`src/rtl/led_pkg.sv`:
```
// rtl/led_pkg.sv - shared constants for the LED pattern sequencer
package led_pkg;

    localparam logic [0:0] ST_IDLE = 1'b0;
    localparam logic [0:0] ST_RUN  = 1'b1;

    // 0.5 s base tick at 125 MHz
    localparam int DEFAULT_TICK_DIV = 62500000;

    localparam int DEFAULT_N_LED = 4;
    localparam int DEFAULT_DUR_W = 8;

endpackage

```
`src/rtl/led_tick_gen.sv`:
```
// rtl/led_tick_gen.sv - base-tick prescaler with enable and sync clear
module led_tick_gen
    import led_pkg::*;
#(
    parameter int TICK_DIV = DEFAULT_TICK_DIV
) (
    input  logic clk_i,
    input  logic rst_ni,
    input  logic en_i,
    input  logic clr_i,
    output logic tick_o
);

    localparam int CW = (TICK_DIV > 1) ? $clog2(TICK_DIV) : 1;
    localparam logic [CW-1:0] CNT_MAX = CW'(TICK_DIV - 1);

    logic [CW-1:0] cnt_q, cnt_d;

    always_comb begin
        cnt_d = cnt_q;
        if (clr_i) begin
            cnt_d = '0;
        end else if (en_i) begin
            cnt_d = (cnt_q == CNT_MAX) ? '0 : cnt_q + CW'(1);
        end
    end

    always_ff @(posedge clk_i or negedge rst_ni) begin
        if (!rst_ni) begin
            cnt_q <= '0;
        end else begin
            cnt_q <= cnt_d;
        end
    end

    assign tick_o = en_i & ~clr_i & (cnt_q == CNT_MAX);

endmodule

```
`src/rtl/led_pattern_sequencer.sv`:
```
// rtl/led_pattern_sequencer.sv - steps LEDs through a programmable pattern/duration table
module led_pattern_sequencer
    import led_pkg::*;
#(
    parameter int N_LED    = DEFAULT_N_LED,
    parameter int N_STEP   = 8,
    parameter int DUR_W    = DEFAULT_DUR_W,
    parameter int TICK_DIV = DEFAULT_TICK_DIV
) (
    input  logic                        clk_i,
    input  logic                        rst_ni,
    input  logic                        cfg_valid_i,
    output logic                        cfg_ready_o,
    input  logic [$clog2(N_STEP)-1:0]   cfg_addr_i,
    input  logic [N_LED-1:0]            cfg_pattern_i,
    input  logic [DUR_W-1:0]            cfg_dur_i,
    input  logic                        cmd_start_i,
    input  logic                        cmd_stop_i,
    input  logic [$clog2(N_STEP):0]     len_i,
    output logic [N_LED-1:0]            led_o,
    output logic                        busy_o,
    output logic [$clog2(N_STEP)-1:0]   step_idx_o,
    output logic                        wrap_o
);

    localparam int AW = $clog2(N_STEP);
    localparam logic [AW:0] LEN_MAX = (AW+1)'(N_STEP);
    localparam logic [DUR_W-1:0] DUR_ONE = DUR_W'(1);

    logic [N_LED-1:0] tab_pat_q [N_STEP];
    logic [DUR_W-1:0] tab_dur_q [N_STEP];

    logic [0:0]       state_q, state_d;
    logic [AW:0]      len_q, len_d;
    logic [AW-1:0]    idx_q, idx_d, nidx;
    logic [N_LED-1:0] led_q, led_d;
    logic [DUR_W-1:0] dur_q, dur_d;
    logic             wrap_q, wrap_d;
    logic             run, tick, start_ok, last_step;

    assign run      = (state_q == ST_RUN);
    assign start_ok = cmd_start_i && (len_i != '0) && (len_i <= LEN_MAX);

    led_tick_gen #(.TICK_DIV(TICK_DIV)) u_tick (
        .clk_i  (clk_i),
        .rst_ni (rst_ni),
        .en_i   (run),
        .clr_i  (~run | cmd_stop_i),
        .tick_o (tick)
    );

    always_ff @(posedge clk_i or negedge rst_ni) begin
        if (!rst_ni) begin
            for (int i = 0; i < N_STEP; i++) begin
                tab_pat_q[i] <= '0;
                tab_dur_q[i] <= '0;
            end
        end else if (cfg_valid_i && !run) begin
            tab_pat_q[cfg_addr_i] <= cfg_pattern_i;
            tab_dur_q[cfg_addr_i] <= cfg_dur_i;
        end
    end

    assign last_step = ({1'b0, idx_q} == len_q - 1'b1);
    assign nidx      = last_step ? '0 : idx_q + 1'b1;

    // A duration of 0 is treated as 1 tick so every step is visible.
    always_comb begin
        state_d = state_q;
        len_d   = len_q;
        idx_d   = idx_q;
        led_d   = led_q;
        dur_d   = dur_q;
        wrap_d  = 1'b0;
        if (cmd_stop_i) begin
            state_d = ST_IDLE;
            idx_d   = '0;
            led_d   = '0;
            dur_d   = '0;
        end else if (!run) begin
            if (start_ok) begin
                state_d = ST_RUN;
                len_d   = len_i;
                idx_d   = '0;
                led_d   = tab_pat_q[0];
                dur_d   = (tab_dur_q[0] == '0) ? DUR_ONE : tab_dur_q[0];
            end
        end else if (tick) begin
            if (dur_q > DUR_ONE) begin
                dur_d = dur_q - DUR_ONE;
            end else begin
                idx_d  = nidx;
                led_d  = tab_pat_q[nidx];
                dur_d  = (tab_dur_q[nidx] == '0) ? DUR_ONE : tab_dur_q[nidx];
                wrap_d = last_step;
            end
        end
    end

    always_ff @(posedge clk_i or negedge rst_ni) begin
        if (!rst_ni) begin
            state_q <= ST_IDLE;
            len_q   <= '0;
            idx_q   <= '0;
            led_q   <= '0;
            dur_q   <= '0;
            wrap_q  <= 1'b0;
        end else begin
            state_q <= state_d;
            len_q   <= len_d;
            idx_q   <= idx_d;
            led_q   <= led_d;
            dur_q   <= dur_d;
            wrap_q  <= wrap_d;
        end
    end

    assign cfg_ready_o = ~run;
    assign busy_o      = run;
    assign led_o       = led_q;
    assign step_idx_o  = idx_q;
    assign wrap_o      = wrap_q;

endmodule
```
`config.mk`:
```
export PLATFORM = asap7
export DESIGN_NAME = led_pattern_sequencer
export DESIGN_NICKNAME = d
export VERILOG_FILES = /design/src/rtl/led_pkg.sv /design/src/rtl/led_tick_gen.sv /design/src/rtl/led_pattern_sequencer.sv
export SDC_FILE = /design/constraint.sdc
export NUM_CORES = 1
export LEC_CHECK = 0
export ABC_AREA = 1
export BUFFER_PORTS_ARGS = -buffer_cell BUFx2_ASAP7_75t_R
export CAP_MARGIN = 10
export CORE_MARGIN = 2
export CORE_UTILIZATION = 60
export CORNER = WC
export CTS_CLUSTER_SIZE = 16
export DETAILED_ROUTE_END_ITERATION = 7
export PLACE_DENSITY = 0.77
export SLEW_MARGIN = 20
export SYNTH_ARGS = -nofsm -noshare
export SYNTH_HDL_FRONTEND = slang
export SYNTH_SLANG_ARGS = --single-unit
```
`constraint.sdc`:
```
# times in ps, capacitances in fF
create_clock -name clk_i -period 745 [get_ports clk_i]
set_input_delay 149 -clock clk_i [delete_from_list [all_inputs] [get_ports clk_i]]
set_output_delay 149 -clock clk_i [all_outputs]
set_load 2 [all_outputs]
```
==> results of run 1 <==
state kept, by name, summed over array words and instances, names as in the netlist:
| register | count |
|---|---|
| len_q | 4 |
| dur_q | 8 |
| step_idx_o | 3 |
| tab_dur_q | 64 |
| led_o | 4 |
| tab_pat_q | 32 |
| u_tick.cnt_q | 26 |
| wrap_o | 1 |
| busy_o | 1 |
per-layer routing:
metal | vias to the layer above | track usage [%] | wire, um
M7 | - | 0 | 0
M6 | 0 | 0 | 0
M5 | 0 | 1.95 | 42
M4 | 39 | 2.66 | 248
M3 | 495 | 17.6 | 1180
M2 | 4550 | 20.9 | 871
M1 | 3019 | - | -
critical path: stages, from the launching register on:
cell,delay (ps)
DFFASRHQNx1,133
NAND2x1,35
INVx1,24
NAND2x1,17
NAND2x1,30
NAND2x1,26
OAI21x1,88
BUFx3,84
AND2x2,44
NOR2x1,18
NOR2x1,20
NOR2x1,25
NOR2x1,20
NAND2x1,18
OAI21x1,21
NAND2x1,17
AOI21x1,18
power groups by stage:
stage	sequential [mW]	clock [mW]	combinational, mW
2_1_floorplan	0.224	0	0.134
3_3_place_gp	0.230	0	0.151
3_5_place_dp	0.230	0	0.153
4_1_cts	0.227	0.172	0.153
5_1_grt	0.229	0.178	0.162
6_report	0.227	0.171	0.154
final cells by class:
cell class | count | area (um2)
fillers | 1042 | 58.0
multi-input cells | 585 | 57.3
flip-flops and latches | 143 | 54.2
tie cells | 143 | 6.25
repair buffers | 55 | 4.37
inverters | 85 | 3.86
clock buffers | 17 | 3.37
clock inverters | 15 | 3.00
well taps | 102 | 2.97
logic make-up (layout without fill, tap and decap cells):
family / count (synthesis) / count (layout) / share of synthesized area, %
AND/OR/NAND/NOR: 339 / 339 / 26.2
AO/OA/AOI/OAI: 237 / 237 / 20.5
flip-flops: 143 / 143 / 45.3
other: 1 / 143 / 0.0366
buffers and inverters: 135 / 172 / 6.75
XOR/XNOR: 9 / 9 / 1.22
metrics by stage:
stage,setup WS (ps),power (mW),utilization (%)
2_1_floorplan,186,0.358,-
3_3_place_gp,94.2,0.381,66.6
3_5_place_dp,83.0,0.382,66.7
4_1_cts,76.0,0.552,70.0
5_1_grt,45.3,0.570,70.0
6_report,68.2,0.553,70.0
worst min path at each step:
stage                     startpoint             to  slack [ps]  cells after the start
after detailed placement    led_o[1]       led_o[1]          84                      1
final                         rst_ni  tab_pat_q[10]          41                      1
after global routing          rst_ni  tab_pat_q[10]          37                      1
after global placement      led_o[1]       led_o[1]          84                      1
after CTS                 cmd_stop_i         busy_o          44                      2
after floorplan             led_o[1]       led_o[1]          80                      1
synth_stat cells (2+ instances only):
cell type,count
DFFASRHQNx1,143
NOR2x1,127
NAND2x1,102
AO21x1,92
INVx1,79
OA21x2,62
BUFx2,37
OAI21x1,35
AND3x1,32
AOI21x1,24
AND2x2,23
OR3x1,20
NAND3x1,16
AO32x1,7
AOI22x1,7
AND4x1,6
XOR2x2,6
BUFx3,5
BUFx6f,5
INVx2,4
OA211x2,4
BUFx4f,3
OA22x2,3
AOI211x1,2
NAND2x2,2
OR2x2,2
OR4x1,2
OR5x1,2
XNOR2x2,2
==> impl_metrics.ini, run 1 <==
[outcome]
status = finished clean

[timing]
max_slew.worst_pin.slew_ps = 229
finalSetupTns_ps = 0
fin_skew_ps = 12.2
final-max-slew-violation-count = 0
hold_viol_final = 0
clock.fmax_mhz = 1480
slew_headroom_pct = 28.3
min_period_ps = 677
period_share_pct = 90.8
rsz0062_at_grt = no
whs_ps = 41.1
setup_violations = 0

[pwr]
power.switching_uw = 194
clkPwrFrac_pct = 31.0
internal_power_uw = 358
leakagePower_nw = 1220
max-vdd-ir-drop_mv = 1.63
p_per_area_nw_per_um2 = 4080
p_sw_share_pct = 35.1
seqPwrFrac_pct = 41.1
p_comb_share_pct = 27.9

[logic_synthesis]
yosysTopAreaCell = DFFASRHQNx1
ys_ff_latch = 143
synth_cell_types = 39
synth-async-reset-ratio_pct = 100
postSynthCellCount = 864
syn_avg_cell_area_um2 = 0.138
synth_area_leaders = DFFASRHQNx1, NOR2x1, NAND2x1, AO21x1, OA21x2
ys_warn_count = 1
seq_area_frac_synth_pct = 45.3
netlist_area_um2 = 120
synth_top_area_share_pct = 45.3
ys.flop_type = DFFASRHQNx1

[cts]
cts_tree = done
clockRootBuffer = BUFx4
cts.repair.resized = 0
holdBufCountCts = 0
htree_num_levels = 4
clk_pin_slew_ps = 29
ctsLongestPathBuffers = 2
cts_buffers = 17
clk_latency_ps = 130
cts_sinks = 143
post-cts-setup-buffers = 0

[grt]
grt_pass1_vias = 7365
grt.total_usage_pct = 8.81
grt_max_degree = 84
grt_overflow = 0
grt_pass1_wl_mm = 3.76

[placement]
dpl_cell_area_um2 = 129
dpl.cell_count = 1113
hpwlAfterDp_mm = 1.67
gp_congestion = 0.557
port_buffers = 33

[route]
dr.first_iter.drc_count = 180
vias_per_cell = 7.08
firstDrtPassIters = 3
via_count = 8103
antenna_left = 0
drc_errors = 0
wl_per_cell_um = 2.04
totalWireLength_mm = 2.34

[final_layout]
n_antenna_cell = 0
nets = 1054
area_growth_pct = 13.1
final_cells = 1145
drive_above_1_share_pct = 19.2
most-common-layout-cells = DFFASRHQNx1, TIEHIx1, NOR2x1, NAND2x1, AO21x1
design_area_um2 = 135

[critical_path]
critPathKind = flop to flop
crit_end = dur_q[0]
rrSetupSlack_ps = 68
endpoint_kind = flop
rr_startpoint = len_q[1]
critPathRequiredTime_ps = 838
timing.rr.end = dur_q[0]
worstPathMaxFanout = 13
reg2regPathDepth = 16
crit_arrival_ps = 769
startpoint = len_q[1]
start_kind = flop

[floorplanning]
start_util_pct = 61.9
ios = 34
die_area_um2 = 328
core_um2 = 193
fp.dieW_um = 18.1
std_cell_rows = 51
fp.dieH_um = 18.1

[flow_run]
maxCapViolCount = 0

[min_path]
hp-class = input port to async pin
No activity file was read; power rests on OpenSTA's default activity.
==> inputs of run 2 (changes only) <==
--- a/config.mk
+++ b/config.mk
@@ -13,6 +13,7 @@
 export CORNER = WC
 export CTS_CLUSTER_SIZE = 16
 export DETAILED_ROUTE_END_ITERATION = 7
+export GPL_TIMING_DRIVEN = 0
 export PLACE_DENSITY = 0.77
 export SLEW_MARGIN = 20
 export SYNTH_ARGS = -nofsm -noshare
==> run 2 against run 1 <==
Against the previous run:
- final cell count up 2.6%
- total power up 0.30%
- core utilization up 1.6 points
- global-route usage up 0.67 points
- clock skew down 2.8 ps
- critical path depth down 1
- critical path type unchanged
- worst setup slack better by 38 ps
- hold slack worse by 15 ps
==> impl_metrics.ini, run 2 (same netlist as run 1, synthesis figures left out) <==
[route]
dr.first_iter.drc_count = 162
via_count = 8355
antenna_left = 0
firstDrtPassIters = 4
wl_per_cell_um = 2.15
drc_errors = 0
vias_per_cell = 7.11
totalWireLength_mm = 2.52

[final_layout]
design_area_um2 = 139
nets = 1084
fillers = 1085
drive_above_1_share_pct = 21.4
area_growth_pct = 15.8
largest_register_ffs = 64
regMostFlops = tab_dur_q
top_regs = tab_dur_q: 64 flops, tab_pat_q: 32 flops, u_tick.cnt_q: 26 flops
register_area_um2 = 54.2
n_antenna_cell = 0
multiInputGateArea_um2 = 57.3
most-common-layout-cells = DFFASRHQNx1, TIEHIx1, NOR2x1, NAND2x1, AO21x1

[cts]
clk_pin_slew_ps = 27
holdBufCountCts = 0
clockRootBuffer = BUFx4
cts.repair.resized = 0
cts_tree = done
ctsLongestPathBuffers = 2
htree_num_levels = 4
cts_sinks = 143
cts_buffers = 17
clk_latency_ps = 127
post-cts-setup-buffers = 0

[placement]
dpl_cell_area_um2 = 132
hpwlAfterDp_mm = 1.84
port_buffers = 33
gp_congestion = 0.585

[critical_path]
critPathKind = flop to flop
worstPathMaxFanout = 10
crit_arrival_ps = 731
worst-path-buf-inv = 1
endpoint_kind = flop
slowest_delay_ps = 120
critical-path-top-delay-family = simple AND/OR/NAND/NOR gates
worst-path-stages = 15
reg2regPathDepth = 15
critPathRequiredTime_ps = 837
cp_common_cell = NAND2x1
start_kind = flop
worst_path_max_delay_cell = DFFASRHQNx1
path_cells = NAND2x1, OAI21x1, NAND2x1, NAND2x1, OAI21x1, BUFx6f, AND2x2, NOR2x1, NOR2x1, NOR2x1, NOR2x1, NAND2x1, OAI21x1, NAND2x1, AOI21x1

[timing]
slew_headroom_pct = 46.7
period_share_pct = 85.8
setup_violations = 0
min_period_ps = 639
max_slew.worst_pin.slew_ps = 170
final-max-slew-violation-count = 0
finalSetupTns_ps = 0
rsz0062_at_grt = no
clock.fmax_mhz = 1560
fin_skew_ps = 9.35
hold_viol_final = 0

[grt]
grt_pass1_wl_mm = 3.95
grtUsagem2_pct = 22.3
grt.total_usage_pct = 9.47
grt_overflow = 0
busiest_layer = M2
grtUsagem4_pct = 2.32
grt_max_degree = 60
m3_usage_pct = 19.9
grt_pass1_vias = 7509

[floorplanning]
fp.dieW_um = 18.1
die_area_um2 = 328
fp.dieH_um = 18.1
std_cell_rows = 51
core_um2 = 193
ios = 34
start_util_pct = 61.9

[pwr]
leakagePower_nw = 1300
p_total_uw = 554
max-vdd-ir-drop_mv = 1.75
p_per_area_nw_per_um2 = 4000

[min_path]
hp-class = input port to async pin

[outcome]
status = finished clean

[flow_run]
maxCapViolCount = 0
-- run 2: cell type report --
cell class	instances	area share, %
Multi-Input combinational cell	585	41.4
Sequential cell	143	39.1
Tie cell	143	4.52
Buffer	50	3.04
Inverter	85	2.79
Timing Repair Buffer	35	2.44
Clock buffer	17	2.43
Tap cell	102	2.15
Clock inverter	15	2.13
-- run 2: power breakdown --
part | leakage (nW) | total (mW) | switching (mW) | internal, mW
Clock | 100 | 0.171 | 0.0851 | 0.0858
Combinational | 863 | 0.157 | 0.0779 | 0.0784
Sequential | 337 | 0.226 | 0.0308 | 0.195
-- run 2: per-layer routing --
layer	part of all wire, %	routed length, um	vias to the layer above
M1	-	-	3079
M2	36	901	4650
M3	51	1290	574
M4	11	284	50
M5	1.7	44	2
M6	0	0	0
M7	0	0	-
-- run 2: through the flow --
step | setup WS [ps] | hold slack (ps) | instances | util (%)
3_3_place_gp | 122 | 84.1 | 1141 | 67.9
2_1_floorplan | 186 | 80.2 | 1006 | -
5_1_grt | 88.0 | 20.8 | 1175 | 71.6
6_report | 106 | 25.8 | 1175 | 71.6
4_1_cts | 111 | 25.8 | 1175 | 71.6
3_5_place_dp | 120 | 84.5 | 1143 | 68.4
-- run 2: final timing paths --
kind                                 start               to  slack, ps
worst max-delay path              len_q[0]         dur_q[0]        106
worst min register to register    led_o[2]         led_o[2]         85
worst max register to register    len_q[0]         dur_q[0]        106
worst min-delay path                rst_ni     tab_pat_q[2]         26
min in group clk_i              cmd_stop_i           busy_o         48
max in group asynchronous           rst_ni  u_tick.cnt_q[2]        587
==> inputs of run 3 (changes only) <==
--- a/config.mk
+++ b/config.mk
@@ -5,7 +5,6 @@
 export SDC_FILE = /design/constraint.sdc
 export NUM_CORES = 1
 export LEC_CHECK = 0
-export ABC_AREA = 1
 export BUFFER_PORTS_ARGS = -buffer_cell BUFx2_ASAP7_75t_R
 export CAP_MARGIN = 10
 export CORE_MARGIN = 2
==> constraint.sdc (replaced) <==
# times in ps, capacitances in fF
create_clock -name clk_i -period 745 [get_ports clk_i]
set_input_delay 74.5 -clock clk_i [delete_from_list [all_inputs] [get_ports clk_i]]
set_output_delay 74.5 -clock clk_i [all_outputs]
set_load 2 [all_outputs]
==> run 3 against run 2 <==
Against the previous run:
- design area down 3.8%
- count of clock-buffer cells in the layout increased by 3
- non-clock buffer count increased by 22
- worst setup slack worse by 89 ps
- die area is 3.9% lower
- critical endpoint is now u_tick.cnt_q[25]
==> impl_metrics.ini, run 3 <==
[final_layout]
design_area_um2 = 133
multiInputGateArea_um2 = 54.0
area_growth_pct = 17.2
utilization_pct = 72.2
register_area_um2 = 54.2
regMostFlops = tab_dur_q
final_cells = 1121
largest_register_ffs = 64
n_antenna_cell = 0
drive_above_1_share_pct = 28.0
most-common-layout-cells = DFFASRHQNx1, TIEHIx1, AO21x1, BUFx2, NOR2x1
fillers = 958
top_regs = tab_dur_q: 64 flops, tab_pat_q: 32 flops, u_tick.cnt_q: 26 flops
nets = 1033

[critical_path]
endpoint_kind = flop
crit_arrival_ps = 819
path_cells = OR5x1, BUFx3, OR4x1, OR2x2, OR4x1, OR5x1, OR3x1, OR3x1, XNOR2x1, AND2x2
critPathRequiredTime_ps = 836
worst_path_max_delay_cell = DFFASRHQNx1
rr_startpoint = u_tick.cnt_q[1]
worst-path-buf-inv = 1
worstPathMaxFanout = 7
slowest_delay_ps = 95
critPathKind = flop to flop
critical-path-top-delay-family = simple AND/OR/NAND/NOR gates
startpoint = u_tick.cnt_q[1]
start_kind = flop

[logic_synthesis]
synth-compound-area-share_pct = 22.2
syn_avg_cell_area_um2 = 0.144
synth_comb_area_leader = simple AND/OR/NAND/NOR gates
yosysTopAreaCell = DFFASRHQNx1
ys_warn_count = 1
yosysMostFrequentCell = DFFASRHQNx1
ys.flop_type = DFFASRHQNx1
ys_ff_latch = 143
synth_top_area_share_pct = 47.7
netlist_area_um2 = 114
postSynthCellCount = 789
synth_xor_area_share_pct = 1.56
synthAdderAreaFrac_pct = 0
synthTopCellsByCount = DFFASRHQNx1, AO21x1, NOR2x1
synthSimpleGateAreaFrac_pct = 23.7
seq_area_frac_synth_pct = 47.7
synth_area_leaders = DFFASRHQNx1, AO21x1, NOR2x1, NAND2x1, OA21x2
synth-async-reset-ratio_pct = 100
synth_cell_types = 33

[timing]
max_slew.worst_pin.slew_ps = 143
timing.final.ws_setup_ps = 16.7
hold_viol_final = 0
slew_headroom_pct = 55.2
clock.fmax_mhz = 1370
min_period_ps = 728
setup_violations = 0
fin_skew_ps = 8.91
period_share_pct = 97.8
rsz0062_at_grt = no
final-max-slew-violation-count = 0

[min_path]
hp-start = cmd_start_i
hp-class = input port to flop

[flow_run]
maxCapViolCount = 0

[cts]
clk_pin_slew_ps = 24
clockRootBuffer = BUFx4
clk_latency_ps = 126
cts_tree = done
cts_buffers = 17
ctsLongestPathBuffers = 2
htree_num_levels = 4
cts_sinks = 143

[pwr]
leakagePower_nw = 1270
max-vdd-ir-drop_mv = 1.55
p_per_area_nw_per_um2 = 3920
p_total_uw = 522

[floorplanning]
start_util_pct = 61.6
core_um2 = 184
ios = 34
std_cell_rows = 50
die_area_um2 = 316
fp.dieW_um = 17.8
fp.dieH_um = 17.8

[placement]
gp_congestion = 0.614
dpl_cell_area_um2 = 126
dpl.cell_count = 1066
hpwlAfterDp_mm = 1.94
pre_cts_ws_ps = -6.96
port_buffers = 32

[grt]
grt_overflow = 0
grt_pass1_vias = 7683
grt_max_degree = 60
grt_pass1_wl_mm = 4.07
grt.total_usage_pct = 9.89

[route]
dr_wl_m4_um = 365
antenna_left = 0
wl_per_cell_um = 2.33
dr.first_iter.drc_count = 243
drc_errors = 0
firstDrtPassIters = 4
totalWireLength_mm = 2.62
via_count = 8508
wl_m3_mm = 1.33
wirelength_m2_um = 868
vias_per_cell = 7.59

[outcome]
status = finished clean
[run 3: cell count changes in the layout (fill, tap and decap cells not counted), sizes merged, moves of 20 or more]
cell,change
AO21,+22
OR2,+20
BUF,+25
OAI21,-20
NAND2,-39
NOR2,-56
INV,-41
[run 3: worst reg2reg max path, delay by kind of cell, from the launching register on]
| family | cells | stage delay, ps |
|---|---|---|
| buf+inv | 1 | 40 |
| xor+xnor | 1 | 21 |
| simple gates | 8 | 539 |
| flops | 1 | 95 |
[run 3: cell type report]
cell class / instances / share of cell area (%)
sequential: 143 / 40.7
multi-input combinational: 554 / 40.5
tie: 143 / 4.70
timing repair buffer: 59 / 4.04
clock buffer: 20 / 2.89
buffer: 48 / 2.64
tap: 100 / 2.19
inverter: 43 / 1.44
clock inverter: 11 / 0.897
[run 3: metal layers]
metal	up-vias	track usage (%)	share of wire, %
M7	-	0	0
M2	4676	22.6	33
M3	727	20.7	51
M6	0	0	0
M5	0	1.75	1.9
M4	51	3.05	14
M1	3054	-	-
[run 3: path summary, 6_finish.rpt]
| kind | to | slack (ps) | cells after the start |
|---|---|---|---|
| setup / recovery | u_tick.cnt_q[25] | 17 | 10 |
| hold / removal | busy_o | 5 | 3 |
| setup reg to reg | u_tick.cnt_q[25] | 17 | 10 |
| hold reg to reg | led_o[3] | 85 | 1 |
| max in group asynchronous | led_o[0] | 609 | 5 |
| min in group asynchronous | len_q[3] | 23 | 4 |
[run 3: cell families after synthesis]
| kind of cell | count (synthesis) |
|---|---|
| simple gates | 300 |
| compound gates | 243 |
| flops | 143 |
| buf+inv | 91 |
| xor+xnor | 11 |
| other cells | 1 |
[run 3: timing repair]
item,4_1_cts,5_1_grt
endpoints found under the hold margin,97,32
setup buffers,4,1
setup endpoints to repair,1,1
hold buffers,13,6
resized for setup,0,0
cloned,0,0
pin swaps,0,2
[run 3: power by group]
group	internal (mW)	switching (mW)
registers	0.192	0.0301
clock network	0.0898	0.0735
logic	0.0754	0.0598
total	0.358	0.163
[run 3: metrics by stage]
stage	setup TNS (ps)	hold WS, ps
floorplan	0	46.3
global placement	0	84.6
detailed placement	-6.96	85.1
CTS	0	0.853
global route	0	3.87
finish	0	5.47
